===== config.mk =====
export PLATFORM = ihp-sg13g2
export DESIGN_NAME = riscv_tag_exc_ctrl
export DESIGN_NICKNAME = d
export VERILOG_FILES = /design/src/rtl/riscv_tag_exc_ctrl.sv
export SDC_FILE = /design/constraint.sdc
export NUM_CORES = 1
export LEC_CHECK = 0
export BUFFER_PORTS_ARGS = -buffer_cell sg13g2_buf_2
export CORE_MARGIN = 20
export CORE_UTILIZATION = 55
export CTS_CLUSTER_SIZE = 4
export DETAILED_ROUTE_END_ITERATION = 10
export PLACE_DENSITY = 0.93
export SYNTH_ARGS = -nofsm -noshare
export SYNTH_HDL_FRONTEND = slang
export SYNTH_SLANG_ARGS = --single-unit

===== constraint.sdc =====
create_clock -name clk -period 2.11 [get_ports clk]
set_clock_uncertainty 0.2 [all_clocks]
set_input_delay 0.211 -clock clk [delete_from_list [all_inputs] [get_ports clk]]
set_output_delay 0.211 -clock clk [all_outputs]
set_load 0.005 [all_outputs]

===== src/rtl/riscv_tag_exc_ctrl.sv =====
// rtl/riscv_tag_exc_ctrl.sv - DIFT tag-check violation controller with trap handshake
module riscv_tag_exc_ctrl #(
    parameter int NUM_SRC   = 4,
    parameter int CNT_WIDTH = 16
) (
    input  logic                       clk,
    input  logic                       rst_n,
    input  logic                       dift_en_i,
    input  logic [NUM_SRC-1:0]         src_exc_i,
    input  logic [31:0]                src_pc_i,
    output logic                       exc_req_o,
    input  logic                       exc_ack_i,
    output logic [$clog2(NUM_SRC)-1:0] exc_cause_o,
    output logic [31:0]                exc_pc_o,
    output logic                       status_valid_o,
    output logic                       missed_o,
    input  logic                       clear_i,
    output logic [CNT_WIDTH-1:0]       viol_cnt_o
);

    localparam int CW = $clog2(NUM_SRC);

    typedef enum logic [1:0] {
        IDLE = 2'd0,
        REQ  = 2'd1,
        HELD = 2'd2
    } state_t;

    state_t            state, state_nxt;
    logic              hit;
    logic [CW-1:0]     sel;
    logic              capture;
    logic              valid_nxt;
    logic              missed_nxt;

    assign hit = dift_en_i & (|src_exc_i);

    // Lowest asserted index wins; scan downward so the last assignment is the lowest.
    always_comb begin
        sel = '0;
        for (int i = NUM_SRC - 1; i >= 0; i--) begin
            if (src_exc_i[i]) begin
                sel = CW'(i);
            end
        end
    end

    always_comb begin
        state_nxt  = state;
        capture    = 1'b0;
        valid_nxt  = status_valid_o;
        missed_nxt = missed_o;
        case (state)
            IDLE: begin
                if (clear_i) begin
                    missed_nxt = 1'b0;
                end
                if (hit) begin
                    capture   = 1'b1;
                    valid_nxt = 1'b1;
                    state_nxt = REQ;
                end
            end
            REQ: begin
                if (hit) begin
                    missed_nxt = 1'b1;
                end
                if (exc_ack_i) begin
                    state_nxt = HELD;
                end
            end
            HELD: begin
                if (clear_i) begin
                    // Clear takes effect first, so a same-cycle hit starts a fresh capture.
                    valid_nxt  = 1'b0;
                    missed_nxt = 1'b0;
                    state_nxt  = IDLE;
                    if (hit) begin
                        capture   = 1'b1;
                        valid_nxt = 1'b1;
                        state_nxt = REQ;
                    end
                end else if (hit) begin
                    missed_nxt = 1'b1;
                end
            end
            default: begin
                state_nxt = IDLE;
            end
        endcase
    end

    always_ff @(posedge clk) begin
        if (!rst_n) begin
            state          <= IDLE;
            exc_req_o      <= 1'b0;
            exc_cause_o    <= '0;
            exc_pc_o       <= '0;
            status_valid_o <= 1'b0;
            missed_o       <= 1'b0;
        end else begin
            state          <= state_nxt;
            exc_req_o      <= (state_nxt == REQ);
            status_valid_o <= valid_nxt;
            missed_o       <= missed_nxt;
            if (capture) begin
                exc_cause_o <= sel;
                exc_pc_o    <= src_pc_i;
            end
        end
    end

    always_ff @(posedge clk) begin
        if (!rst_n) begin
            viol_cnt_o <= '0;
        end else if (hit && (viol_cnt_o != {CNT_WIDTH{1'b1}})) begin
            viol_cnt_o <= viol_cnt_o + 1'b1;
        end
    end

endmodule


Yosys cells after proc, flatten, opt, wreduce, memory -nomap -nowiden:

Cells that the tools add are included.

* output and inout bits: 53
* logic and storage cells: 42
* bits in registers: 55
* bits of input ports: 41

* bitwise operators: 1
* muxes and demuxes: 19
* eq/ne operators: 7
* reductions and logical operators: 7
* add/sub/neg operators: 1

Operators with widths (number)
* $add A16 B1 Y16 const B: 1
* $ne A16 B16 Y1 const B: 1
* $mux W2: 7
* $mux W1: 8
* $ne A2 B2 Y1 const B: 3
* $pmux W2 S3: 1
* $eq A2 B1 Y1 const B: 2
* $pmux W1 S2: 2
* $reduce_or A4 Y1: 1
* $pmux W1 S3: 1
* $reduce_and A3 Y1: 1
* $reduce_bool A3 Y1: 1
* $eq A2 B2 Y1 const B: 1
* $logic_not A2 Y1: 1
* $reduce_and A2 Y1: 1
* $reduce_bool A2 Y1: 1
* $and A1 B1 Y1: 1
* $logic_and A1 B1 Y1: 1

Logic depth before layout (Yosys ltp):

Gate-level depths: netlist (run 1).

* depth after elaboration: 6
* depth in mapped cells: 6
* depth with buffers taken out: 4

Worst setup path after synthesis (run 1):

No wires, ideal clock.

* path type: flip-flop to flip-flop
* start: register viol_cnt_o[12]
* end: register viol_cnt_o[7]
* library setup time: 0.123 ns
* buffers on the path: 0
* clock period less this slack: 1.266 ns
* data arrival time: 0.943 ns
* path slack: 0.844 ns
* data required time: 1.787 ns
* stages on the path, launching flop included: 5
* path through: dfrbpq_1 nand4_1 nor4_2 nor3_1 mux2_2

* longest elaborated chain between the ends: 2

RTL lines
* start, declared: line 18 `output logic [CNT_WIDTH-1:0] viol_cnt_o`
* start signal, assigned: line 117 `viol_cnt_o <= viol_cnt_o + 1'b1;`
* $ne A16 B16 Y1: line 116 `end else if (hit && (viol_cnt_o != {CNT_WIDTH{1'b1}})) begin`
* $logic_and A1 B1 Y1: line 116

Every way passes these cells.
A chain may end at the register's enable or synchronous reset.

==> results of run 1 <==
-- cell type report --
type / instances / area (sq um) / area share
Clock buffer: 9 / 131 / 0.0195
Timing Repair Buffer: 147 / 1530 / 0.228
Clock inverter: 2 / 10.9 / 0.00163
Sequential cell: 54 / 2650 / 0.395
Inverter: 13 / 70.8 / 0.0106
Multi-Input combinational cell: 205 / 1920 / 0.287
Tie cell: 54 / 392 / 0.0585
-- layer usage --
| metal | vias up | GRT usage |
|---|---|---|
| Metal3 | 86 | 0.125 |
| Metal5 | - | 0 |
| Metal4 | 0 | 0 |
| Metal1 | 1368 | - |
| Metal2 | 1248 | 0.265 |
-- registers in the layout, indices dropped and copies added (netlist names) --
register	flops
exc_cause_o	2
status_valid_o	1
state	1
exc_pc_o	32
viol_cnt_o	16
exc_req_o	1
missed_o	1
-- metrics by stage --
| stage | hold slack, ns | total power [mW] | setup WS (ns) | instances |
|---|---|---|---|---|
| 3_3_place_gp | 0.0914 | 1.66 | 0.635 | 441 |
| 6_report | 0.0174 | 2.06 | 0.584 | 484 |
| 3_5_place_dp | 0.0991 | 1.66 | 0.561 | 441 |
| 2_1_floorplan | 0.0866 | 1.57 | 0.844 | 341 |
| 5_1_grt | 0.00915 | 2.13 | 0.434 | 484 |
| 4_1_cts | 0.00512 | 2.07 | 0.614 | 484 |
-- worst max-delay path, stage by stage, from the launching register on --
cell and delay, ns:
dfrbpq_1 0.22, nand2b_1 0.13, nor3_2 0.24, buf_1 0.20
buf_1 0.19, nand2_1 0.12, a21oi_1 0.10
-- kinds of logic after synthesis --
family | share of synthesized area
buffers and inverters | 0.0385
and+or+nand+nor | 0.275
AOI/OAI and AO/OA | 0.117
other | 0.00153
DFF | 0.556
muxes | 0.0118
-- final timing paths --
check | from | to | slack [ns] | depth (start not counted)
max | exc_req_o | exc_pc_o[8] | 0.58 | 6
min | exc_ack_i | exc_req_o | 0.02 | 4
max reg2reg | exc_req_o | exc_pc_o[8] | 0.58 | 6
min reg2reg | exc_pc_o[2] | exc_pc_o[2] | 0.12 | 2
-- report_power, final --
| part | internal [mW] | total [mW] | switching [mW] |
|---|---|---|---|
| Combinational | 0.124 | 0.231 | 0.107 |
| Sequential | 1.44 | 1.46 | 0.0211 |
| Clock | 0.160 | 0.373 | 0.212 |
| Total | 1.72 | 2.06 | 0.341 |
-- synthesized netlist by cell type, types with 3 or more instances --
library cell	instances	area share
nor2b_1	3	0.0057
nand4_1	10	0.023
dfrbpq_1	54	0.56
and4_1	5	0.015
nand2_1	40	0.061
inv_1	13	0.015
buf_1	13	0.020
nand2b_1	36	0.069
a21oi_1	42	0.080
nor3_1	6	0.011
and3_1	4	0.011
nor4_1	5	0.011
nor2_1	14	0.021
o21ai_1	12	0.023
nand3_1	8	0.015
and2_1	6	0.011
-- timing repair --
action | in CTS | in global routing
hold buffers | 32 | 0
setup buffers | 0 | 0
hold endpoints to repair | 32 | 0
==> key figures, run 1 <==
GRT
  – Grt total ovfl: 0
  – First-pass GRT wire length: 18300 um
  – GRT Overall Usage: 0.0928
  – Initial antenna violation count: 0
  – Vias in the first global route: 2678
  – Pin count of the biggest net entering global routing: 9

Die
  – Initial core utilization: 0.590
  – Die width: 133 um
  – Site Rows: 23
  – I/O pin count: 94
  – Die Area: 0.0177 sq mm
  – Tap cells: 0
  – Core box area: 0.00805 sq mm
  – Die Y: 133 um

Drt
  – DRC violations left: 0
  – Wire length on Metal2: 6920 um
  – Vias per cell: 5.58
  – Vias post-DR: 2702
  – Metal3 routed WL: 4540 um
  – Metal4 Routed Length: 383 um
  – Avg WL per Cell: 24.5 um
  – Top routing layer in use: Metal4
  – First DRT Iteration DRCs: 214
  – Total wire length: 11800 um
  – Drt first pass iters: 4
  – Post-route ant nets: 0

Yosys
  – Avg Cell Area, Syn: 16.5 sq um
  – Seq/Total Area, Yosys: 0.556
  – Ys flop type: dfrbpq_1
  – Cell Area, Synth: 0.00476 sq mm
  – Cell variety after synth: 28
  – #FFs+latches synth: 54
  – Synth warn: 1
  – Gate Count Post-Synth: 288

Clock network
  – Max H-tree Level: 3
  – Reg clk slew, reported paths: 0.05 ns
  – CTS root buf: buf_4
  – TritonCTS clock tree: built
  – Clk buf depth: 2
  – Worst skew pair latency: 0.22 ns
  – Clock Sinks: 54
  – Total CTS buffers: 9
  – Post_cts resized: 0

Critical path
  – Crit end category: register
  – Critical path arrival: 1.42 ns
  – Worst EP required: 2.01 ns
  – Crit-path max FO: 8
  – Worst setup SP type: register
  – Kind of critical path: register to register

Layout
  – Final Net Count: 525
  – Most frequent cells in the layout: 93 x buf_2, 54 x dfrbpq_1, 54 x tiehi
  – Fin util: 0.831
  – Most common cell after layout, fill and taps aside: buf_2
  – Antenna cells: 0
  – Share of layout cells above drive strength 1: 0.219
  – Fillers: 294
  – Layout area overhead: 40.8%
  – Final Cell Area: 0.00670 sq mm

STA
  – Pins over their fanout limit: 0
  – # setup viols final: 0
  – Final clock period utilization by the worst path: 0.723
  – Slew Limit Fails: 0
  – Highest Clock Rate: 655 MHz
  – Max-slew headroom: 0.850
  – Unrepaired setup endpoints after global routing: false
  – Final min period: 1.53 ns
  – Fin. Hold Viols: 0
  – Worst-Margin Slew: 0.376 ns
  – Post-route setup TNS: 0 ns

Power and ir drop
  – Worst VDD drop: 3.03 mV
  – Power Density: 308 mW/mm^2
  – Leak: 135 nW

Place
  – PortBufs: 93
  – Dpl hpwl: 8520 um
  – Placer Congestion: 0.560
  – Cell Area, Placed: 0.00603 sq mm

Job
  – Max-Cap Viols: 0

Outcome
  – Status: complete, no violations

Hold path
  – Hold Path Class: input port to register
No activity file was read; power rests on OpenSTA's default activity.
==> run 2: changes to the inputs <==
- CORE_UTILIZATION: 55 -> 51
- PLACE_DENSITY: 0.93 -> 0.87
- clock period: 2.11 -> 1.58 ns (I/O delays scaled with it)
==> key figures, run 2 (same netlist as run 1, synthesis figures left out) <==
GRT
  – Vias in the first global route: 2639 (-1.5%)
  – First-pass GRT wire length: 18800 um (+2.8%)
  – Initial antenna violation count: 0 (unchanged)
  – Pin count of the biggest net entering global routing: 9 (unchanged)
  – GRT Overall Usage: 0.0932 (+0.000337)
  – Grt total ovfl: 0 (unchanged)

Power and ir drop
  – Leak: 164 nW (+22%)
  – Power, Total: 2.78 mW (+35%)
  – Worst VDD drop: 4.63 mV (+53%)
  – Power Density: 405 mW/mm^2 (+31%)

Critical path
  – R2R depth: 4 (-2)
  – Worst setup SP type: input port
  – Crit-path max FO: 8 (unchanged)
  – Critical path arrival: 1.42 ns (about the same)
  – Kind of critical path: input port to register
  – Worst EP required: 1.48 ns (-0.53 ns)
  – Crit end category: register

Job
  – Max-Cap Viols: 0 (unchanged)

Place
  – Cell Area, Placed: 0.00608 sq mm (+0.75%)
  – Dpl hpwl: 8750 um (+2.7%)
  – PortBufs: 93 (unchanged)
  – Dpl cells: 444 (+0.68%)
  – Placer Congestion: 0.528 (-5.7%)

STA
  – Post-route setup TNS: 0 ns (unchanged)
  – Unrepaired setup endpoints after global routing: false
  – Worst-Margin Slew: 0.333 ns (-0.0434 ns)
  – Slew Limit Fails: 0 (unchanged)
  – Max-slew headroom: 0.867 (+0.0173)
  – Fin. Hold Viols: 0 (unchanged)
  – Highest Clock Rate: 656 MHz
  – Final min period: 1.52 ns
  – Final hold slack: 0.0558 ns (+0.0384 ns)
  – # setup viols final: 0 (unchanged)
  – Pins over their fanout limit: 0 (unchanged)
  – Final clock period utilization by the worst path: 0.965

Layout
  – Antenna cells: 0 (unchanged)
  – Largest Register: exc_pc_o
  – Non-Filler Instances: 496 (+2.5%)
  – Largest register FFs: 32 (unchanged)
  – Final Net Count: 537 (+2.3%)
  – Most common cell after layout, fill and taps aside: buf_2
  – Share of layout cells above drive strength 1: 0.232 (+0.0128)
  – Regs by FF count: exc_pc_o (32), viol_cnt_o (16), exc_cause_o (2)
  – Final Cell Area: 0.00688 sq mm (+2.8%)
  – Layout area overhead: 44.7%
  – Most frequent cells in the layout: 99 x buf_2, 54 x dfrbpq_1, 54 x tiehi

Clock network
  – Reg clk slew, reported paths: 0.05 ns (about the same)
  – Clk buf depth: 2 (unchanged)
  – Clock Sinks: 54 (unchanged)
  – CTS root buf: buf_4
  – Total CTS buffers: 9 (unchanged)
  – TritonCTS clock tree: built
  – Max H-tree Level: 3 (unchanged)
  – Worst skew pair latency: 0.22 ns (about the same)

Drt
  – Post-route ant nets: 0 (unchanged)
  – Vias post-DR: 2711 (+0.33%)
  – DRC violations left: 0 (unchanged)
  – Metal3 routed WL: 4530 um (-0.31%)
  – Avg WL per Cell: 24.9 um (+1.7%)
  – Metal4 Routed Length: 906 um (+140%)
  – Drt first pass iters: 4 (unchanged)
  – Vias per cell: 5.47 (-2.1%)
  – Total wire length: 12400 um (+4.3%)
  – Wire length on Metal2: 6920 um (about the same)
  – First DRT Iteration DRCs: 176 (-18%)

Die
  – I/O pin count: 94 (unchanged)
  – Die Area: 0.0187 sq mm (+5.5%)
  – Die Y: 137 um (+2.7%)
  – Site Rows: 24 (+4.3%)
  – Initial core utilization: 0.546 (-0.0444)
  – Die width: 137 um (+2.7%)
  – Core box area: 0.00871 sq mm (+8.1%)
  – Tap cells: 0 (unchanged)

Hold path
  – Hold Path Stages: 4 (unchanged)
  – Hold Path Class: input port to register

Outcome
  – Status: complete, no violations
[run 2: cell types whose count changed in the layout (fill, tap and decap cells not counted), sizes merged]
cell         before  now
dlygate4sd3      32   38
buf             124  130
[run 2: path summary, 6_finish.rpt]
path | start | slack [ns] | to
setup / recovery | dift_en_i | 0.06 | exc_pc_o[1]
hold / removal | src_exc_i[1] | 0.06 | exc_cause_o[1]
setup reg to reg | viol_cnt_o[12] | 0.11 | viol_cnt_o[5]
hold reg to reg | exc_pc_o[10] | 0.11 | exc_pc_o[10]
[run 2: where the power goes]
part           total, mW  internal (mW)  switching, mW
sequential          1.95           1.92         0.0279
combinational      0.333          0.183          0.150
clock              0.501          0.214          0.287
[run 2: layer usage]
| metal | track usage | part of all wire |
|---|---|---|
| Metal5 | 0 | 0 |
| Metal3 | 0.115 | 0.37 |
| Metal2 | 0.266 | 0.56 |
| Metal4 | 0.0121 | 0.073 |
[run 2: repair_timing]
| action | CTS | global route |
|---|---|---|
| hold buffers | 38 | 0 |
| endpoints found under the hold margin | 39 | 0 |
| resized for setup | 0 | 3 |
| setup buffers | 0 | 3 |
| endpoints found under the setup margin | 0 | 18 |
[run 2: area by class of cell]
class	instances	area [sq um]
inverter	13	70.8
tie	54	392
timing repair buffer	159	1700
clock buffer	9	131
clock inverter	2	10.9
multi-input combinational	205	1930
sequential	54	2650
fill	353	1830
[run 2: worst max-delay path: stages]
cell,delay [ns]
dlygate4sd3_1,0.35
buf_2,0.12
nand2b_1,0.11
nor3_2,0.19
buf_8,0.14
buf_1,0.15
nand2_1,0.12
a21oi_1,0.10
[run 2: through the flow]
step           utilization  setup slack, ns
2_1_floorplan            -            0.314
3_3_place_gp         0.698            0.182
3_5_place_dp         0.698            0.159
4_1_cts              0.785           0.0400
5_1_grt              0.790          0.00382
6_report             0.790           0.0552
==> run 3: changes to the inputs <==
- CORE_MARGIN: 20 -> not set
==> key figures, run 3 (same netlist as run 1, synthesis figures left out) <==
Drt
  – First DRT Iteration DRCs: 246 (+40%)
  – Vias per cell: 5.62 (+2.8%)
  – Vias post-DR: 2771 (+2.2%)
  – Avg WL per Cell: 25.8 um (+3.5%)
  – DRC violations left: 0 (unchanged)
  – Post-route ant nets: 0 (unchanged)
  – Total wire length: 12700 um (+2.9%)
  – Drt first pass iters: 5 (+1)

STA
  – Final clock period utilization by the worst path: 0.969 (+0.00343)
  – Highest Clock Rate: 653 MHz (-0.35%)
  – Fin. Hold Viols: 0 (unchanged)
  – Worst-Margin Slew: 0.339 ns (+0.00626 ns)
  – Pins over their fanout limit: 0 (unchanged)
  – Post-route setup TNS: 0 ns (unchanged)
  – # setup viols final: 0 (unchanged)
  – Unrepaired setup endpoints after global routing: false
  – Max-slew headroom: 0.865 (-0.00250)
  – Final min period: 1.53 ns (+0.00542 ns)
  – Slew Limit Fails: 0 (unchanged)

Die
  – Site Rows: 25 (+4.2%)
  – Die width: 132 um (-3.7%)
  – Tap cells: 0 (unchanged)
  – I/O pin count: 94 (unchanged)
  – Initial core utilization: 0.524 (-0.0218)
  – Die Y: 132 um (-3.7%)
  – Die Area: 0.0173 sq mm (-7.2%)
  – Core box area: 0.00907 sq mm (+4.2%)

Power and ir drop
  – Power Density: 409 mW/mm^2 (+1.0%)
  – Logic pwr share: 0.119 (about the same)
  – Internal: 2.31 mW (-0.18%)
  – Leak: 188 nW (+15%)
  – Clock share of power: 0.184 (+0.004)
  – Worst VDD drop: 4.19 mV (-9.4%)
  – Power share of the sequential group: 0.697 (-0.003)
  – Switch share: 0.173 (+0.00572)
  – Sw power: 0.484 mW (+4.0%)

Critical path
  – Crit end category: register
  – Worst setup SP type: input port
  – Worst EP required: 1.48 ns (about the same)
  – FF-to-FF setup slack: 0.13 ns (+0.02 ns)
  – Kind of critical path: input port to register
  – Critical path arrival: 1.43 ns (about the same)
  – Crit-path max FO: 7 (-1)

Job
  – Max-Cap Viols: 0 (unchanged)

GRT
  – First-pass GRT wire length: 19300 um (+2.7%)
  – Initial antenna violation count: 0 (unchanged)
  – Metal2 usage: 0.256 (-0.0104)
  – Grt total ovfl: 0 (unchanged)
  – Pin count of the biggest net entering global routing: 9 (unchanged)
  – Vias in the first global route: 2751 (+4.2%)
  – GR Util Metal3: 0.142 (+0.0272)
  – GRT Overall Usage: 0.0998 (+0.00663)
  – GR Util Metal4: 0.0191 (+0.00708)
  – Gr busiest metal: Metal2

Layout
  – Reg area: 0.00265 sq mm (unchanged)
  – Largest register FFs: 32 (unchanged)
  – Fillers: 385 (+9.1%)
  – Antenna cells: 0 (unchanged)
  – Layout area overhead: 44.0%
  – Share of layout cells above drive strength 1: 0.223 (-0.00873)
  – Most frequent cells in the layout: 95 x buf_2, 54 x dfrbpq_1, 54 x tiehi
  – Area of the multi-input gates: 0.00193 sq mm (unchanged)
  – Largest Register: exc_pc_o
  – Non-Filler Instances: 493 (-0.60%)
  – Regs by FF count: exc_pc_o (32), viol_cnt_o (16), exc_cause_o (2)
  – Final Net Count: 534 (-0.56%)
  – Most common cell after layout, fill and taps aside: buf_2

Clock network
  – CTS root buf: buf_4
  – Worst skew pair latency: 0.23 ns (about the same)
  – Max H-tree Level: 3 (unchanged)
  – TritonCTS clock tree: built
  – Clock Sinks: 54 (unchanged)
  – Reg clk slew, reported paths: 0.05 ns (about the same)
  – Clk buf depth: 2 (unchanged)
  – Post-CTS Setup Repair Bufs: 0 (unchanged)
  – Total CTS buffers: 9 (unchanged)

Place
  – PortBufs: 93 (unchanged)
  – Placer Congestion: 0.524 (-0.70%)
  – Dpl cells: 444 (unchanged)
  – Dpl hpwl: 8040 um (-8.1%)

Hold path
  – Hold Path Class: input port to register

Outcome
  – Status: complete, no violations
-- run 3: cell types whose count changed in the layout (fill, tap and decap cells not counted), sizes merged --
cell  previous run  this run
buf            130       127
-- run 3: critical path: stages --
cell	delay [ns]
dlygate4sd3_1	0.35
buf_2	0.09
or4_1	0.18
nand4_1	0.32
or3_2	0.25
a21oi_1	0.09
-- run 3: metal layers --
metal | share of wire | routed length (um)
Metal2 | 0.51 | 6540
Metal5 | 0.0014 | 18
Metal3 | 0.42 | 5290
Metal4 | 0.068 | 866
-- run 3: final cells by class --
type / instances / share of cell area
multi-input cells: 205 / 0.282
clock buffers: 9 / 0.0191
flip-flops and latches: 54 / 0.386
tie cells: 54 / 0.0572
repair buffers: 156 / 0.243
clock inverters: 2 / 0.00159
inverters: 13 / 0.0103
-- run 3: final timing paths --
check,from,end,depth (start not counted)
max,src_exc_i[0],viol_cnt_o[12],6
min,src_exc_i[1],exc_cause_o[0],5
max reg2reg,viol_cnt_o[12],viol_cnt_o[5],4
min reg2reg,exc_pc_o[19],exc_pc_o[19],2
-- run 3: stage by stage --
step                power [mW]  hold slack [ns]  worst slack (ns)   util  cell area [sq um]
floorplan                 2.10           0.0638             0.314      -               5140
global placement          2.21           0.0896             0.229  0.667               6050
detailed placement        2.22           0.0956             0.184  0.667               6050
CTS                       2.77           0.0274            0.0780  0.751               6810
global route              2.89           0.0350           0.00550  0.755               6850
finish                    2.80           0.0262            0.0498  0.755               6850
-- run 3: repair_timing --
item,CTS,global route
hold buffers,38,0
setup endpoints to repair,0,13
gates resized for setup,0,6
endpoints found under the hold margin,39,0
-- run 3: power groups by stage --
stage / clock [mW] / combinational [mW] / sequential, mW
floorplan: 0 / 0.125 / 1.97
global placement: 0 / 0.240 / 1.97
detailed placement: 0 / 0.247 / 1.97
CTS: 0.519 / 0.306 / 1.95
global route: 0.574 / 0.360 / 1.95
finish: 0.515 / 0.334 / 1.95
